## src/rtl/lsu_ctrl.sv

```systemverilog
// Load/store controller: byte/half/word accesses to a word-wide data memory,
// read-modify-write for sub-word stores, sign/zero extension for loads.
module lsu_ctrl #(
   parameter int D_WIDTH = 32,
   parameter int A_WIDTH = 32
) (
   input  logic               i_clk,
   input  logic               i_rst,
   input  logic               i_req_valid,
   output logic               o_req_ready,
   input  logic               i_req_we,
   input  logic [1:0]         i_req_size,
   input  logic               i_req_unsigned,
   input  logic [A_WIDTH-1:0] i_req_addr,
   input  logic [D_WIDTH-1:0] i_req_wdata,
   output logic               o_resp_valid,
   output logic [D_WIDTH-1:0] o_resp_rdata,
   output logic               o_resp_err,
   output logic               o_mem_we,
   output logic [A_WIDTH-1:0] o_mem_w_addr,
   output logic [D_WIDTH-1:0] o_mem_w_data,
   output logic               o_mem_re,
   output logic [A_WIDTH-1:0] o_mem_r_addr,
   input  logic [D_WIDTH-1:0] i_mem_r_data
);

   typedef enum logic [2:0] {
      S_IDLE,
      S_LOAD,
      S_RMW_RD,
      S_WRITE,
      S_RESP
   } state_t;

   state_t r_state;
   state_t w_next;

   logic               r_we;
   logic [1:0]         r_size;
   logic               r_uns;
   logic [A_WIDTH-1:0] r_addr;
   logic [D_WIDTH-1:0] r_wdata;
   logic [D_WIDTH-1:0] r_buf;
   logic [D_WIDTH-1:0] r_rdata;
   logic               r_err;

   logic               w_hs;
   logic               w_misal;
   logic [4:0]         w_shift;
   logic [D_WIDTH-1:0] w_lane;
   logic [D_WIDTH-1:0] w_ext;
   logic [D_WIDTH-1:0] w_mask;
   logic [D_WIDTH-1:0] w_ins;
   logic [D_WIDTH-1:0] w_merge;
   logic [A_WIDTH-1:0] w_waddr;

   assign w_hs    = i_req_valid & o_req_ready;
   assign w_misal = (i_req_size == 2'b11)
                  | ((i_req_size == 2'b01) & i_req_addr[0])
                  | ((i_req_size == 2'b10) & (i_req_addr[1:0] != 2'b00));

   assign w_waddr = {r_addr[A_WIDTH-1:2], 2'b00};
   assign w_shift = {r_addr[1:0], 3'b000};

   // Bring the addressed lane down to bit 0, then extend by size.
   assign w_lane = i_mem_r_data >> w_shift;

   always_comb begin
      w_ext = w_lane;
      case (r_size)
         2'b00: w_ext = r_uns ? {24'h0, w_lane[7:0]}
                              : {{24{w_lane[7]}}, w_lane[7:0]};
         2'b01: w_ext = r_uns ? {16'h0, w_lane[15:0]}
                              : {{16{w_lane[15]}}, w_lane[15:0]};
         default: w_ext = w_lane;
      endcase
   end

   assign w_mask  = (r_size == 2'b00) ? (32'h0000_00FF << w_shift)
                                      : (32'h0000_FFFF << w_shift);
   assign w_ins   = r_wdata << w_shift;
   assign w_merge = (r_buf & ~w_mask) | (w_ins & w_mask);

   assign o_mem_w_addr = w_waddr;
   assign o_mem_r_addr = w_waddr;
   assign o_mem_w_data = (r_size == 2'b10) ? r_wdata : w_merge;
   assign o_resp_rdata = r_rdata;
   assign o_resp_err   = r_err;

   always_ff @(posedge i_clk or posedge i_rst) begin
      if (i_rst) r_state <= S_IDLE;
      else       r_state <= w_next;
   end

   always_comb begin
      w_next       = r_state;
      o_req_ready  = 1'b0;
      o_mem_re     = 1'b0;
      o_mem_we     = 1'b0;
      o_resp_valid = 1'b0;
      case (r_state)
         S_IDLE: begin
            o_req_ready = 1'b1;
            if (w_hs) begin
               if (w_misal)                   w_next = S_RESP;
               else if (!i_req_we)            w_next = S_LOAD;
               else if (i_req_size == 2'b10)  w_next = S_WRITE;
               else                           w_next = S_RMW_RD;
            end
         end
         S_LOAD: begin
            o_mem_re = 1'b1;
            w_next   = S_RESP;
         end
         S_RMW_RD: begin
            o_mem_re = 1'b1;
            w_next   = S_WRITE;
         end
         S_WRITE: begin
            o_mem_we = 1'b1;
            w_next   = S_RESP;
         end
         S_RESP: begin
            o_resp_valid = 1'b1;
            w_next       = S_IDLE;
         end
         default: w_next = S_IDLE;
      endcase
   end

   always_ff @(posedge i_clk or posedge i_rst) begin
      if (i_rst) begin
         r_we    <= 1'b0;
         r_size  <= 2'b00;
         r_uns   <= 1'b0;
         r_addr  <= '0;
         r_wdata <= '0;
         r_buf   <= '0;
         r_rdata <= '0;
         r_err   <= 1'b0;
      end else begin
         if (w_hs) begin
            r_we    <= i_req_we;
            r_size  <= i_req_size;
            r_uns   <= i_req_unsigned;
            r_addr  <= i_req_addr;
            r_wdata <= i_req_wdata;
            if (w_misal) begin
               r_err   <= 1'b1;
               r_rdata <= '0;
            end
         end
         if (r_state == S_LOAD) begin
            r_rdata <= w_ext;
            r_err   <= 1'b0;
         end
         if (r_state == S_RMW_RD) r_buf <= i_mem_r_data;
         if (r_state == S_WRITE) begin
            r_rdata <= '0;
            r_err   <= 1'b0;
         end
      end
   end

endmodule

```

## config.mk

```make
export PLATFORM = asap7
export DESIGN_NAME = lsu_ctrl
export DESIGN_NICKNAME = d
export VERILOG_FILES = /design/src/rtl/lsu_ctrl.sv
export SDC_FILE = /design/constraint.sdc
export NUM_CORES = 1
export LEC_CHECK = 0
export BUFFER_PORTS_ARGS = -buffer_cell BUFx2_ASAP7_75t_R
export CORE_UTILIZATION = 60
export CORNER = BC
export CTS_BUF_LIST = BUFx4_ASAP7_75t_R
export DETAILED_ROUTE_END_ITERATION = 12
export PLACE_DENSITY_LB_ADDON = 0.08
export SKIP_LAST_GASP = 1
export SLEW_MARGIN = 20
export SYNTH_ARGS = -nofsm -noshare
export SYNTH_HDL_FRONTEND = slang
export SYNTH_SLANG_ARGS = --single-unit
```

## constraint.sdc

```tcl
# times in ps, capacitances in fF
create_clock -name i_clk -period 640 [get_ports i_clk]
set_input_delay 64 -clock i_clk [delete_from_list [all_inputs] [get_ports i_clk]]
set_output_delay 64 -clock i_clk [all_outputs]
set_load 1 [all_outputs]
```

Word level (Yosys, flattened, before mapping)
Index checks and enable logic that the tools add are counted.
Widths: inputs -> output; s select.
- register bits after elaboration: 135
- input bits: 103
- output and inout bits: 133
- logic and storage cells: 61
- equality and inequality tests: 10
- shift operators: 4
- multiplexer cells: 22
- bitwise logic cells: 9
- reductions and logical operators: 8
- operators with widths (kind ; count):
    $mux 32 ; 8
    $and 32x32->32 ; 2
    $pmux 32 s2 ; 1
    $not 32->32 ; 1
    $or 32x32->32 ; 1
    $shl 16x5->32 const A ; 1
    $shl 32x5->32 ; 1
    $shl 8x5->32 const A ; 1
    $shr 32x5->32 ; 1
    $mux 1 ; 9
    $pmux 3 s3 ; 1
    $eq 2x2->1 const B ; 3
    $eq 3x2->1 const B ; 2
    $mux 3 ; 2
    $reduce_bool 3->1 ; 2
    $eq 2x1->1 const B ; 2
    $reduce_or 2->1 ; 2
    $and 1x1->1 ; 3
    $eq 3x1->1 const B ; 1
    $eq 3x3->1 const B ; 1
    $logic_not 3->1 ; 1
    $logic_not 2->1 ; 1
    $mux 2 ; 1
    $ne 2x2->1 const B ; 1
    3 further kinds ; 4

Logic depth before layout (Yosys ltp)
Gate-level depths: netlist of run 1.
- depth after elaboration: 8
- gate-level depth with buffers: 7
- depth with buffers taken out: 6

Least setup slack after synthesis of run 1
Ideal clock, no wire load.
- kind: reg-to-output
- start point: register r_addr[1]
- end point: output port o_mem_w_data[29]
- arrival: 165.6 ps
- required time: 576.0 ps
- slack: 410.4 ps
- stages on the path, launching flop included: 7
- path buffers: 2
- path through: DFFASRHQNx1 > BUFx4f > BUFx3 > AO21x1 > OR2x2 > OA211x2 > AOI21x1
- longest elaborated chain between the ends: 6
- elaborated cells between the ends (all ways): 9
- those cells by class: shift (3); mux (2); bitwise (4)
- ends and longest elaborated chain (item ; RTL line ; text):
    start, declared ; 41 ; logic [A_WIDTH-1:0] r_addr;
    start signal, assigned ; 146 ; r_addr <= i_req_addr;
    $shl 16x5->32 or $shl 8x5->32 (tied branches) ; 80, 79 ;
    $mux 32 ; 79 ; assign w_mask = (r_size == 2'b00) ? (32'h0000_00FF << w_shift)
    $not 32->32 ; 82 ; assign w_merge = (r_buf & ~w_mask) | (w_ins & w_mask);
    $and 32x32->32 ; 82 ;
    $or 32x32->32 (*) ; 82 ;
    $mux 32 (*) ; 86 ; assign o_mem_w_data = (r_size == 2'b10) ? r_wdata : w_merge;
    end, declared ; 21 ; output logic [D_WIDTH-1:0] o_mem_w_data,
Mark *: on every way between the ends. The rest lies on a longest branch, timed or not.

Final worst setup path of run 1
- start point: register r_state[2]
- end point: register r_wdata[21]
- longest elaborated chain between the ends: 3
- ends and longest elaborated chain (item ; RTL line ; text):
    start, declared ; 35 ; state_t r_state;
    start signal, assigned ; 92 ; else r_state <= w_next;
    $logic_not 3->1 ; 101 ; case (r_state)
    $mux 1 ; 101 ;
    $and 1x1->1 ; 57 ; assign w_hs = i_req_valid & o_req_ready;
    end signal, assigned ; 147 ; r_wdata <= i_req_wdata;
    end, declared ; 42 ; logic [D_WIDTH-1:0] r_wdata;
No other way between the ends.
A chain may end at the register's enable or synchronous reset.

==> flow_metrics.py, run 1 <==
metrics = {
    "run_status": {
        "status": "finished clean",
    },
    "detailed_routing": {
        "drc_errors": 0,
        "wirelength_um": 2570,
        "wl_per_cell_um": 2.17,
        "ant_nets": 0,
        "num_vias": 8411,
        "viasPerCell": 7.10,
        "drt_pre_antenna_iters": 4,
        "drtIter0Drc": 307,
    },
    "sta": {
        "slew_headroom": 0.247,
        "maxSlewViolCount": 0,
        "hold_viol": 0,
        "fin_setup_tns_ps": 0,
        "fin_ws_ps": 225,
        "fmax_mhz": 2410,
        "period_needed_ps": 415,
        "tightest_slew_ps": 241,
        "grt_setup_unrepaired": "false",
        "setup_violations": 0,
        "clock_skew_ps": 4.14,
        "fin_crit_sh": 0.649,
    },
    "worst_hold_path": {
        "hold_path.class": "in2reg",
    },
    "cts": {
        "root_buffer": "BUFx4",
        "htreeDepth": 4,
        "numCtsBuffers": 17,
        "clock_path_buffers": 2,
        "cts_sinks": 135,
        "cts.hold.buffers_added": 0,
        "insertion_delay_ps": 56,
        "cts.repair.resized": 0,
        "tritoncts": "done",
        "cts.reportedPaths.clkPinSlew_ps": 20,
        "postCtsSetupRepairBufs": 0,
    },
    "floorplanning": {
        "start_util": 0.618,
        "dieArea_um2": 242,
        "dieWidth_um": 15.6,
        "rows": 49,
        "num_io_pins": 236,
        "fp.dieH_um": 15.6,
        "core_area_um2": 179,
    },
    "power_and_ir_drop": {
        "peakVddDrop_uv": 3810,
        "p_per_area_nw_per_um2": 15700,
        "leakagePower_nw": 62.5,
    },
    "yosys": {
        "synthDistinctLibCells": 32,
        "yosysMostFrequentCell": "DFFASRHQNx1",
        "ys_top_cells_by_area": "DFFASRHQNx1 46%, OA21x2 9.5%, BUFx2 6.8%, NAND2x1 6.6%, AO21x1 5.5%",
        "synthFlopType": "DFFASRHQNx1",
        "synth_cells": 797,
        "ys_seq_area_frac": 0.464,
        "synth_area_um2": 110,
        "avgSynthCellArea_um2": 0.138,
        "synth_area_leader_cell": "DFFASRHQNx1",
        "synth_top_area_frac": 0.464,
        "synth.top_cells.by_count": "135 x DFFASRHQNx1, 103 x BUFx2, 103 x OA21x2",
        "async_reset_ff_frac": 1.00,
        "ys_ff_latch": 135,
        "yosysWarnings": 1,
    },
    "global_route": {
        "grt_pass1_wl_um": 3950,
        "track_usage": 0.127,
        "overflow": 0,
        "grt_max_degree": 85,
        "grt_pass1_vias": 7797,
    },
    "setup_path": {
        "slowest_delay_ps": 100,
        "crit_required_ps": 682,
        "cp_slowest_cell": "AND3x1",
        "path_class": "reg2reg",
        "crit_arrival_ps": 457,
        "path_delay_family": "simple AND/OR/NAND/NOR gates",
        "cp_max_fo": 63,
        "endpoint_kind": "flip-flop",
        "start_kind": "flip-flop",
        "worstPathCellList": "AND3x1 > NAND2x2 > BUFx3 > NAND2x1 > OA21x2",
        "worstPathBufferInverterCount": 1,
    },
    "final_layout": {
        "fill_cells": 1039,
        "fin_area_um2": 131,
        "drive_gt1_frac": 0.424,
        "area_growth_pct": 19.0,
        "fin_util": 0.735,
        "multi_input_area_um2": 46.6,
        "antenna_cells": 0,
        "seqCellArea_um2": 51.2,
        "fin_nets": 1177,
    },
    "placement": {
        "portBuffers": 231,
        "place_congestion": 0.585,
        "pre_cts_slack_ps": 243,
        "dp_hpwl_um": 1940,
        "placed_cell_area_um2": 128,
    },
    "flow_run": {
        "maxCapViolations": 0,
    },
}
through the flow:
step	instances	power, W	hold WS (ps)
detailed placement	1153	0.00186	39.2
finish	1185	0.00207	19.5
global placement	1153	0.00185	39.0
CTS	1185	0.00207	17.7
global route	1185	0.00214	15.7
floorplan	934	0.00164	37.3
sequential cells by signal, indices dropped and copies added, names as in the netlist:
| register | cells |
|---|---|
| o_resp_rdata | 32 |
| r_addr | 32 |
| r_buf | 32 |
| r_wdata | 32 |
| r_state | 3 |
| r_size | 2 |
| o_resp_err | 1 |
| r_uns | 1 |
report_power, final:
part	switching (W)	internal, W	leakage, nW	total [W]
registers	0.000112	0.000536	15.9	0.000648
clock network	0.000131	0.0000802	2.26	0.000211
logic	0.000578	0.000629	44.3	0.00121
total	0.000821	0.00125	62.5	0.00207
final timing paths:
path / from / to / slack, ps / cells past startpoint
worst max-delay path: r_state[2] / r_wdata[21] / 225 / 5
min in group asynchronous: i_rst / r_addr[23] / 33 / 2
max in group asynchronous: i_rst / o_resp_rdata[1] / 448 / 3
worst min register to register: o_resp_rdata[0] / o_resp_rdata[0] / 39 / 1
worst min-delay path: i_req_addr[4] / r_addr[4] / 19 / 2
worst max register to register: r_state[2] / r_wdata[21] / 225 / 5
placed cells by master, fill, tap and decap left out, drive strengths merged, types with 4 or more instances in the layout:
cell type  count
AND2          32
AND3          10
AO21          70
AO221         24
AOI21         40
BUF          253
DFFASRHQN    135
INV          101
NAND2         84
OA21         103
OA211         33
OAI21         18
OAI22          8
OR2           17
OR3            9
TIEHI        135
TIELO          4
logic make-up after synthesis:
group / after synthesis / synth area share
compound gates: 300 / 0.295
xor+xnor: 1 / 0.00145
buf+inv: 203 / 0.113
flops: 135 / 0.464
other cells: 2 / 0.000793
simple gates: 156 / 0.126
area by class of cell:
cell class | count | share of cell area
repair buffers | 235 | 0.131
inverters | 89 | 0.0302
flip-flops and latches | 135 | 0.390
tie cells | 139 | 0.0463
clock buffers | 18 | 0.0140
multi-input cells | 457 | 0.355
clock inverters | 14 | 0.0123
well taps | 98 | 0.0218
worst register-to-register path, stage delays in order, from the launching register on:
cell and delay [ps]:
DFFASRHQNx1 61, AND3x1 102, NAND2x2 98, BUFx3 93
NAND2x1 32, OA21x2 18
per-layer routing:
layer  wire (µm)  part of all wire  global-route usage
M5           117             0.046              0.0432
M6             0                 0                   0
M7             0                 0                   0
M3          1250              0.49               0.250
M2           818              0.32               0.285
M4           385              0.15              0.0512
(Power assumes the default switching activity.)
==> inputs of run 2 (changes only) <==
- CORE_UTILIZATION: 60 -> 50
- clock period: 640 -> 375 ps (I/O delays scaled with it)
==> run 2 against run 1 <==
- clock skew shrank 0.32 ps
- global-route usage shrank 0.85 points
- utilization shrank 9.1 points
- total power grew 72%
- die area grew 17%
- largest cell class unchanged
==> flow_metrics.py, run 2 (synthesis results as in run 1) <==
metrics = {
    "run_status": {
        "status": "finished clean",
    },
    "floorplanning": {
        "num_io_pins": 236,
        "dieWidth_um": 16.9,
        "dieArea_um2": 284,
        "fp.dieH_um": 16.9,
        "start_util": 0.511,
        "rows": 54,
        "core_area_um2": 216,
    },
    "worst_hold_path": {
        "hold_depth": 3,
        "hp-start": "i_req_addr[15]",
        "hold_path.class": "in2reg",
    },
    "detailed_routing": {
        "drc_errors": 0,
        "wl_m2_um": 1010,
        "m3_wirelength_um": 1380,
        "wirelength_um": 2810,
        "viasPerCell": 6.88,
        "wl_per_cell_um": 2.17,
        "drtIter0Drc": 244,
        "m4_wirelength_um": 323,
        "ant_nets": 0,
        "num_vias": 8933,
        "drt_pre_antenna_iters": 4,
    },
    "sta": {
        "fin_setup_tns_ps": 0,
        "slew_headroom": 0.399,
        "grt_setup_unrepaired": "false",
        "maxSlewViolCount": 0,
        "fin_ws_ps": 40.5,
        "clock_skew_ps": 3.82,
        "fmax_mhz": 2990,
        "fin_crit_sh": 0.892,
        "hold_viol": 0,
        "tightest_slew_ps": 192,
        "period_needed_ps": 334,
        "setup_violations": 0,
    },
    "setup_path": {
        "worstPathCellList": "INVx1 > AO21x1 > OR2x2 > OA211x2 > AOI21x1 > BUFx2",
        "endpoint_kind": "primary output",
        "cp_slowest_cell": "DFFASRHQNx1",
        "cp_max_fo": 18,
        "path_delay_family": "flip-flops",
        "slowest_delay_ps": 87,
        "r2r_start": "r_addr[0]",
        "worstPathBufferInverterCount": 2,
        "cp_num_cells": 6,
        "path_class": "reg2out",
        "r2r_cells": 5,
        "crit_arrival_ps": 297,
        "startpoint": "r_addr[1]",
        "start_kind": "flip-flop",
        "crit_required_ps": 338,
    },
    "placement": {
        "dp_cells": 1168,
        "pre_cts_slack_ps": 105,
        "place_congestion": 0.582,
        "dp_hpwl_um": 2080,
        "portBuffers": 231,
    },
    "cts": {
        "insertion_delay_ps": 56,
        "htreeDepth": 4,
        "clock_path_buffers": 2,
        "root_buffer": "BUFx4",
        "numCtsBuffers": 17,
        "tritoncts": "done",
        "cts_sinks": 135,
        "postCtsSetupRepairBufs": 0,
        "cts.reportedPaths.clkPinSlew_ps": 21,
    },
    "power_and_ir_drop": {
        "power_switching_w": 0.00143,
        "p_int_w": 0.00214,
        "leakagePower_nw": 67.6,
        "swShare": 0.401,
        "power_frac_comb": 0.580,
        "clockPowerShare": 0.102,
        "p_per_area_nw_per_um2": 25600,
        "peakVddDrop_uv": 6200,
        "power.share.sequential": 0.318,
    },
    "final_layout": {
        "area_growth_pct": 26.0,
        "multi_input_area_um2": 46.6,
        "antenna_cells": 0,
        "mostFrequentLayoutCells": "329 x BUFx2, 135 x DFFASRHQNx1, 135 x TIEHIx1",
        "final_cells": 1298,
        "layout_commonest_cell": "BUFx2",
        "seqCellArea_um2": 51.2,
        "fill_cells": 1285,
        "fin_util": 0.644,
        "drive_gt1_frac": 0.474,
        "fin_nets": 1280,
    },
    "global_route": {
        "overflow": 0,
        "grt_max_degree": 73,
        "grt_pass1_vias": 8119,
        "track_usage": 0.119,
        "grt_pass1_wl_um": 4280,
    },
    "flow_run": {
        "maxCapViolations": 0,
    },
}
## run 2: cell type report
cell class / instances / area share
Sequential cell: 135 / 0.368
Multi-Input combinational cell: 457 / 0.335
Timing Repair Buffer: 338 / 0.180
Tie cell: 139 / 0.0437
Inverter: 89 / 0.0285
Tap cell: 108 / 0.0227
Clock buffer: 18 / 0.0132
Clock inverter: 14 / 0.00870
## run 2: per-stage QoR
step	total power (W)	cell area [µm²]	hold WS, ps
after floorplan	0.00281	116	37.3
after global placement	0.00317	129	38.9
after detailed placement	0.00318	129	39.1
after CTS	0.00356	139	0.185
after global routing	0.00368	139	0.880
final	0.00356	139	3.68
## run 2: what timing repair did
| item | 4_1_cts | 5_1_grt |
|---|---|---|
| endpoints found under the hold margin | 99 | 6 |
| hold buffers | 94 | 4 |
| resized for setup | 0 | 0 |
## run 2: layer usage
layer	vias to the layer above	share of wire	global-route usage
M1	3238	-	-
M5	2	0.038	0.0331
M6	0	0	0
M4	136	0.11	0.0467
M3	677	0.49	0.236
M7	-	0	0
M2	4880	0.36	0.269
## run 2: path summary, 6_finish.rpt
check | to | slack [ps]
setup / recovery | o_mem_w_data[9] | 41
hold / removal | r_addr[15] | 4
setup reg to reg | o_resp_rdata[12] | 105
hold reg to reg | o_resp_rdata[1] | 39
max in group asynchronous | o_resp_rdata[8] | 260
min in group asynchronous | r_addr[25] | 8
## run 2: worst reg2reg max path: cells and delay by family, from the launching register on
kind,cells,stage delay (ps)
flops,1,80
simple gates,1,55
compound gates,3,83
buf+inv,1,39
## run 2: power groups by stage
stage / combinational, W / clock (W) / sequential, W
finish: 0.00207 / 0.000362 / 0.00113
global route: 0.00215 / 0.000380 / 0.00115
CTS: 0.00206 / 0.000363 / 0.00113
detailed placement: 0.00204 / 0 / 0.00115
global placement: 0.00203 / 0 / 0.00115
floorplan: 0.00171 / 0 / 0.00109
==> inputs of run 3 (changes only) <==
- ABC_AREA: not set -> 1
==> run 3 against run 2 <==
- combinational power rose by 14%
- non-clock buffer count fell by 6
- hold slack improved by 0.30 ps
- sequential power barely moved
- clock skew rose by 0.057 ps
==> flow_metrics.py, run 3 <==
metrics = {
    "cts": {
        "insertion_delay_ps": 56,
        "tritoncts": "done",
        "root_buffer": "BUFx4",
        "postCtsSetupRepairBufs": 0,
        "clock_path_buffers": 2,
        "numCtsBuffers": 17,
        "cts_sinks": 135,
        "cts.reportedPaths.clkPinSlew_ps": 19,
        "htreeDepth": 4,
    },
    "yosys": {
        "synthFlopType": "DFFASRHQNx1",
        "ys_seq_area_frac": 0.436,
        "yosysWarnings": 1,
        "synth.top_cells.by_count": "135 x DFFASRHQNx1, 126 x NAND2x1, 111 x BUFx2",
        "synth_top_area_frac": 0.436,
        "synth_area_um2": 117,
        "ys_top_cells_by_area": "DFFASRHQNx1 44%, NAND2x1 9.4%, OA21x2 8.1%, BUFx2 6.9%, AO21x1 6.3%",
        "synthDistinctLibCells": 26,
        "synth_cells": 887,
        "async_reset_ff_frac": 1.00,
        "avgSynthCellArea_um2": 0.132,
        "synth_area_leader_cell": "DFFASRHQNx1",
        "ys_ff_latch": 135,
        "yosysMostFrequentCell": "DFFASRHQNx1",
    },
    "sta": {
        "grt_setup_unrepaired": "false",
        "fin_setup_tns_ps": 0,
        "fin_crit_sh": 0.893,
        "hold_slack_ps": 3.98,
        "hold_viol": 0,
        "fmax_mhz": 2990,
        "clock_skew_ps": 3.87,
        "period_needed_ps": 335,
        "setup_violations": 0,
        "maxSlewViolCount": 0,
        "slew_headroom": 0.470,
        "tightest_slew_ps": 170,
    },
    "floorplanning": {
        "rows": 56,
        "num_io_pins": 236,
        "start_util": 0.508,
        "dieArea_um2": 300,
        "core_area_um2": 231,
        "fp.dieH_um": 17.3,
        "dieWidth_um": 17.3,
    },
    "power_and_ir_drop": {
        "power_frac_comb": 0.616,
        "p_int_w": 0.00214,
        "power_switching_w": 0.00167,
        "peakVddDrop_uv": 6750,
        "clockPowerShare": 0.095,
        "power.share.sequential": 0.289,
        "leakagePower_nw": 69.0,
        "swShare": 0.439,
        "p_per_area_nw_per_um2": 26200,
    },
    "setup_path": {
        "cp_max_fo": 18,
        "endpoint_kind": "primary output",
        "crit_arrival_ps": 297,
        "crit_required_ps": 338,
        "start_kind": "flip-flop",
        "path_class": "reg2out",
        "cp_slowest_cell": "DFFASRHQNx1",
        "slowest_delay_ps": 54,
        "worstPathCellList": "BUFx3 > NAND2x2 > AO21x1 > OAI21x1 > AND2x2 > OAI22x1 > BUFx2",
    },
    "detailed_routing": {
        "drt_pre_antenna_iters": 4,
        "drtIter0Drc": 146,
        "viasPerCell": 6.55,
        "ant_nets": 0,
        "drc_errors": 0,
        "num_vias": 9000,
        "wl_per_cell_um": 1.98,
        "wirelength_um": 2730,
    },
    "final_layout": {
        "drive_gt1_frac": 0.389,
        "layout_commonest_cell": "BUFx2",
        "fill_cells": 1349,
        "mostFrequentLayoutCells": "320 x BUFx2, 135 x DFFASRHQNx1, 135 x TIEHIx1",
        "antenna_cells": 0,
        "fin_nets": 1354,
        "area_growth_pct": 23.5,
    },
    "global_route": {
        "track_usage": 0.111,
        "grt_pass1_vias": 8479,
        "overflow": 0,
        "grt_max_degree": 103,
        "grt_pass1_wl_um": 4260,
    },
    "run_status": {
        "status": "finished clean",
    },
    "placement": {
        "portBuffers": 231,
        "dp_hpwl_um": 2000,
        "place_congestion": 0.569,
    },
    "worst_hold_path": {
        "hold_path.class": "in2reg",
    },
    "flow_run": {
        "maxCapViolations": 0,
    },
}
run 3: changes by cell type after synthesis, moves of 24 or more:
cell | previous run | this run
AND3x1 | 9 | 39
OAI21x1 | 18 | 45
NAND2x1 | 83 | 126
NOR2x1 | 2 | 44
AO221x1 | 24 | 0
OA211x2 | 33 | 7
run 3: worst paths after layout:
path | slack [ps] | endpoint | depth (start not counted) | from
min in group asynchronous | 15 | r_buf[20] | 2 | i_rst
worst max-delay path | 40 | o_mem_w_data[18] | 7 | r_size[1]
max in group asynchronous | 272 | o_resp_rdata[26] | 3 | i_rst
worst min register to register | 38 | o_resp_rdata[15] | 1 | o_resp_rdata[15]
worst max register to register | 110 | o_resp_rdata[19] | 8 | r_addr[1]
worst min-delay path | 4 | r_wdata[7] | 3 | i_req_wdata[7]
run 3: timing repair:
item | in CTS | in global routing
gates resized for setup | 0 | 0
endpoints found under the hold margin | 89 | 0
hold buffers | 89 | 0
run 3: area by class of cell:
class	instances	area [µm²]	share of cell area
multi-input cells	522	52.1	0.359
flip-flops and latches	135	51.2	0.353
repair buffers	332	24.8	0.171
clock inverters	14	1.24	0.00854
well taps	112	3.27	0.0225
tie cells	139	6.08	0.0419
inverters	104	4.65	0.0321
clock buffers	17	1.74	0.0120
run 3: critical path, delay by kind of cell (launching register included):
| kind | cells | cell delay, ps |
|---|---|---|
| flip-flops | 1 | 54 |
| AO/OA/AOI/OAI | 3 | 63 |
| AND/OR/NAND/NOR | 2 | 62 |
| buffers and inverters | 2 | 55 |
run 3: metrics by stage:
| step | instance area, µm² | power (W) | std cells | utilization | worst slack, ps |
|---|---|---|---|---|---|
| 2_1_floorplan | 123 | 0.00306 | 1024 | - | 85.8 |
| 3_3_place_gp | 135 | 0.00342 | 1254 | 0.585 | 105 |
| 3_5_place_dp | 135 | 0.00343 | 1254 | 0.585 | 100 |
| 4_1_cts | 145 | 0.00380 | 1374 | 0.626 | 37.7 |
| 5_1_grt | 145 | 0.00395 | 1375 | 0.628 | 24.7 |
| 6_report | 145 | 0.00381 | 1375 | 0.628 | 40.1 |
run 3: power by group through the flow:
stage	Sequential (W)	Combinational, W	Clock (W)
2_1_floorplan	0.00109	0.00197	0
3_3_place_gp	0.00111	0.00230	0
3_5_place_dp	0.00111	0.00231	0
4_1_cts	0.00110	0.00234	0.000363
5_1_grt	0.00111	0.00245	0.000380
6_report	0.00110	0.00235	0.000360
run 3: cells by family after synthesis:
kind of cell    count (synthesis)  synth area share
compound gates                289             0.265
simple gates                  233             0.177
buf+inv                       228             0.121
flops                         135             0.436
other cells                     2          0.000745
run 3: routing by layer:
metal  vias to the layer above  track usage  wire [µm]
M6                           0            0          0
M2                        4861        0.262       1030
M7                           -            0          0
M1                        3406            -          -
M5                           0       0.0303         99
M4                         139       0.0429        318
M3                         594        0.211       1280
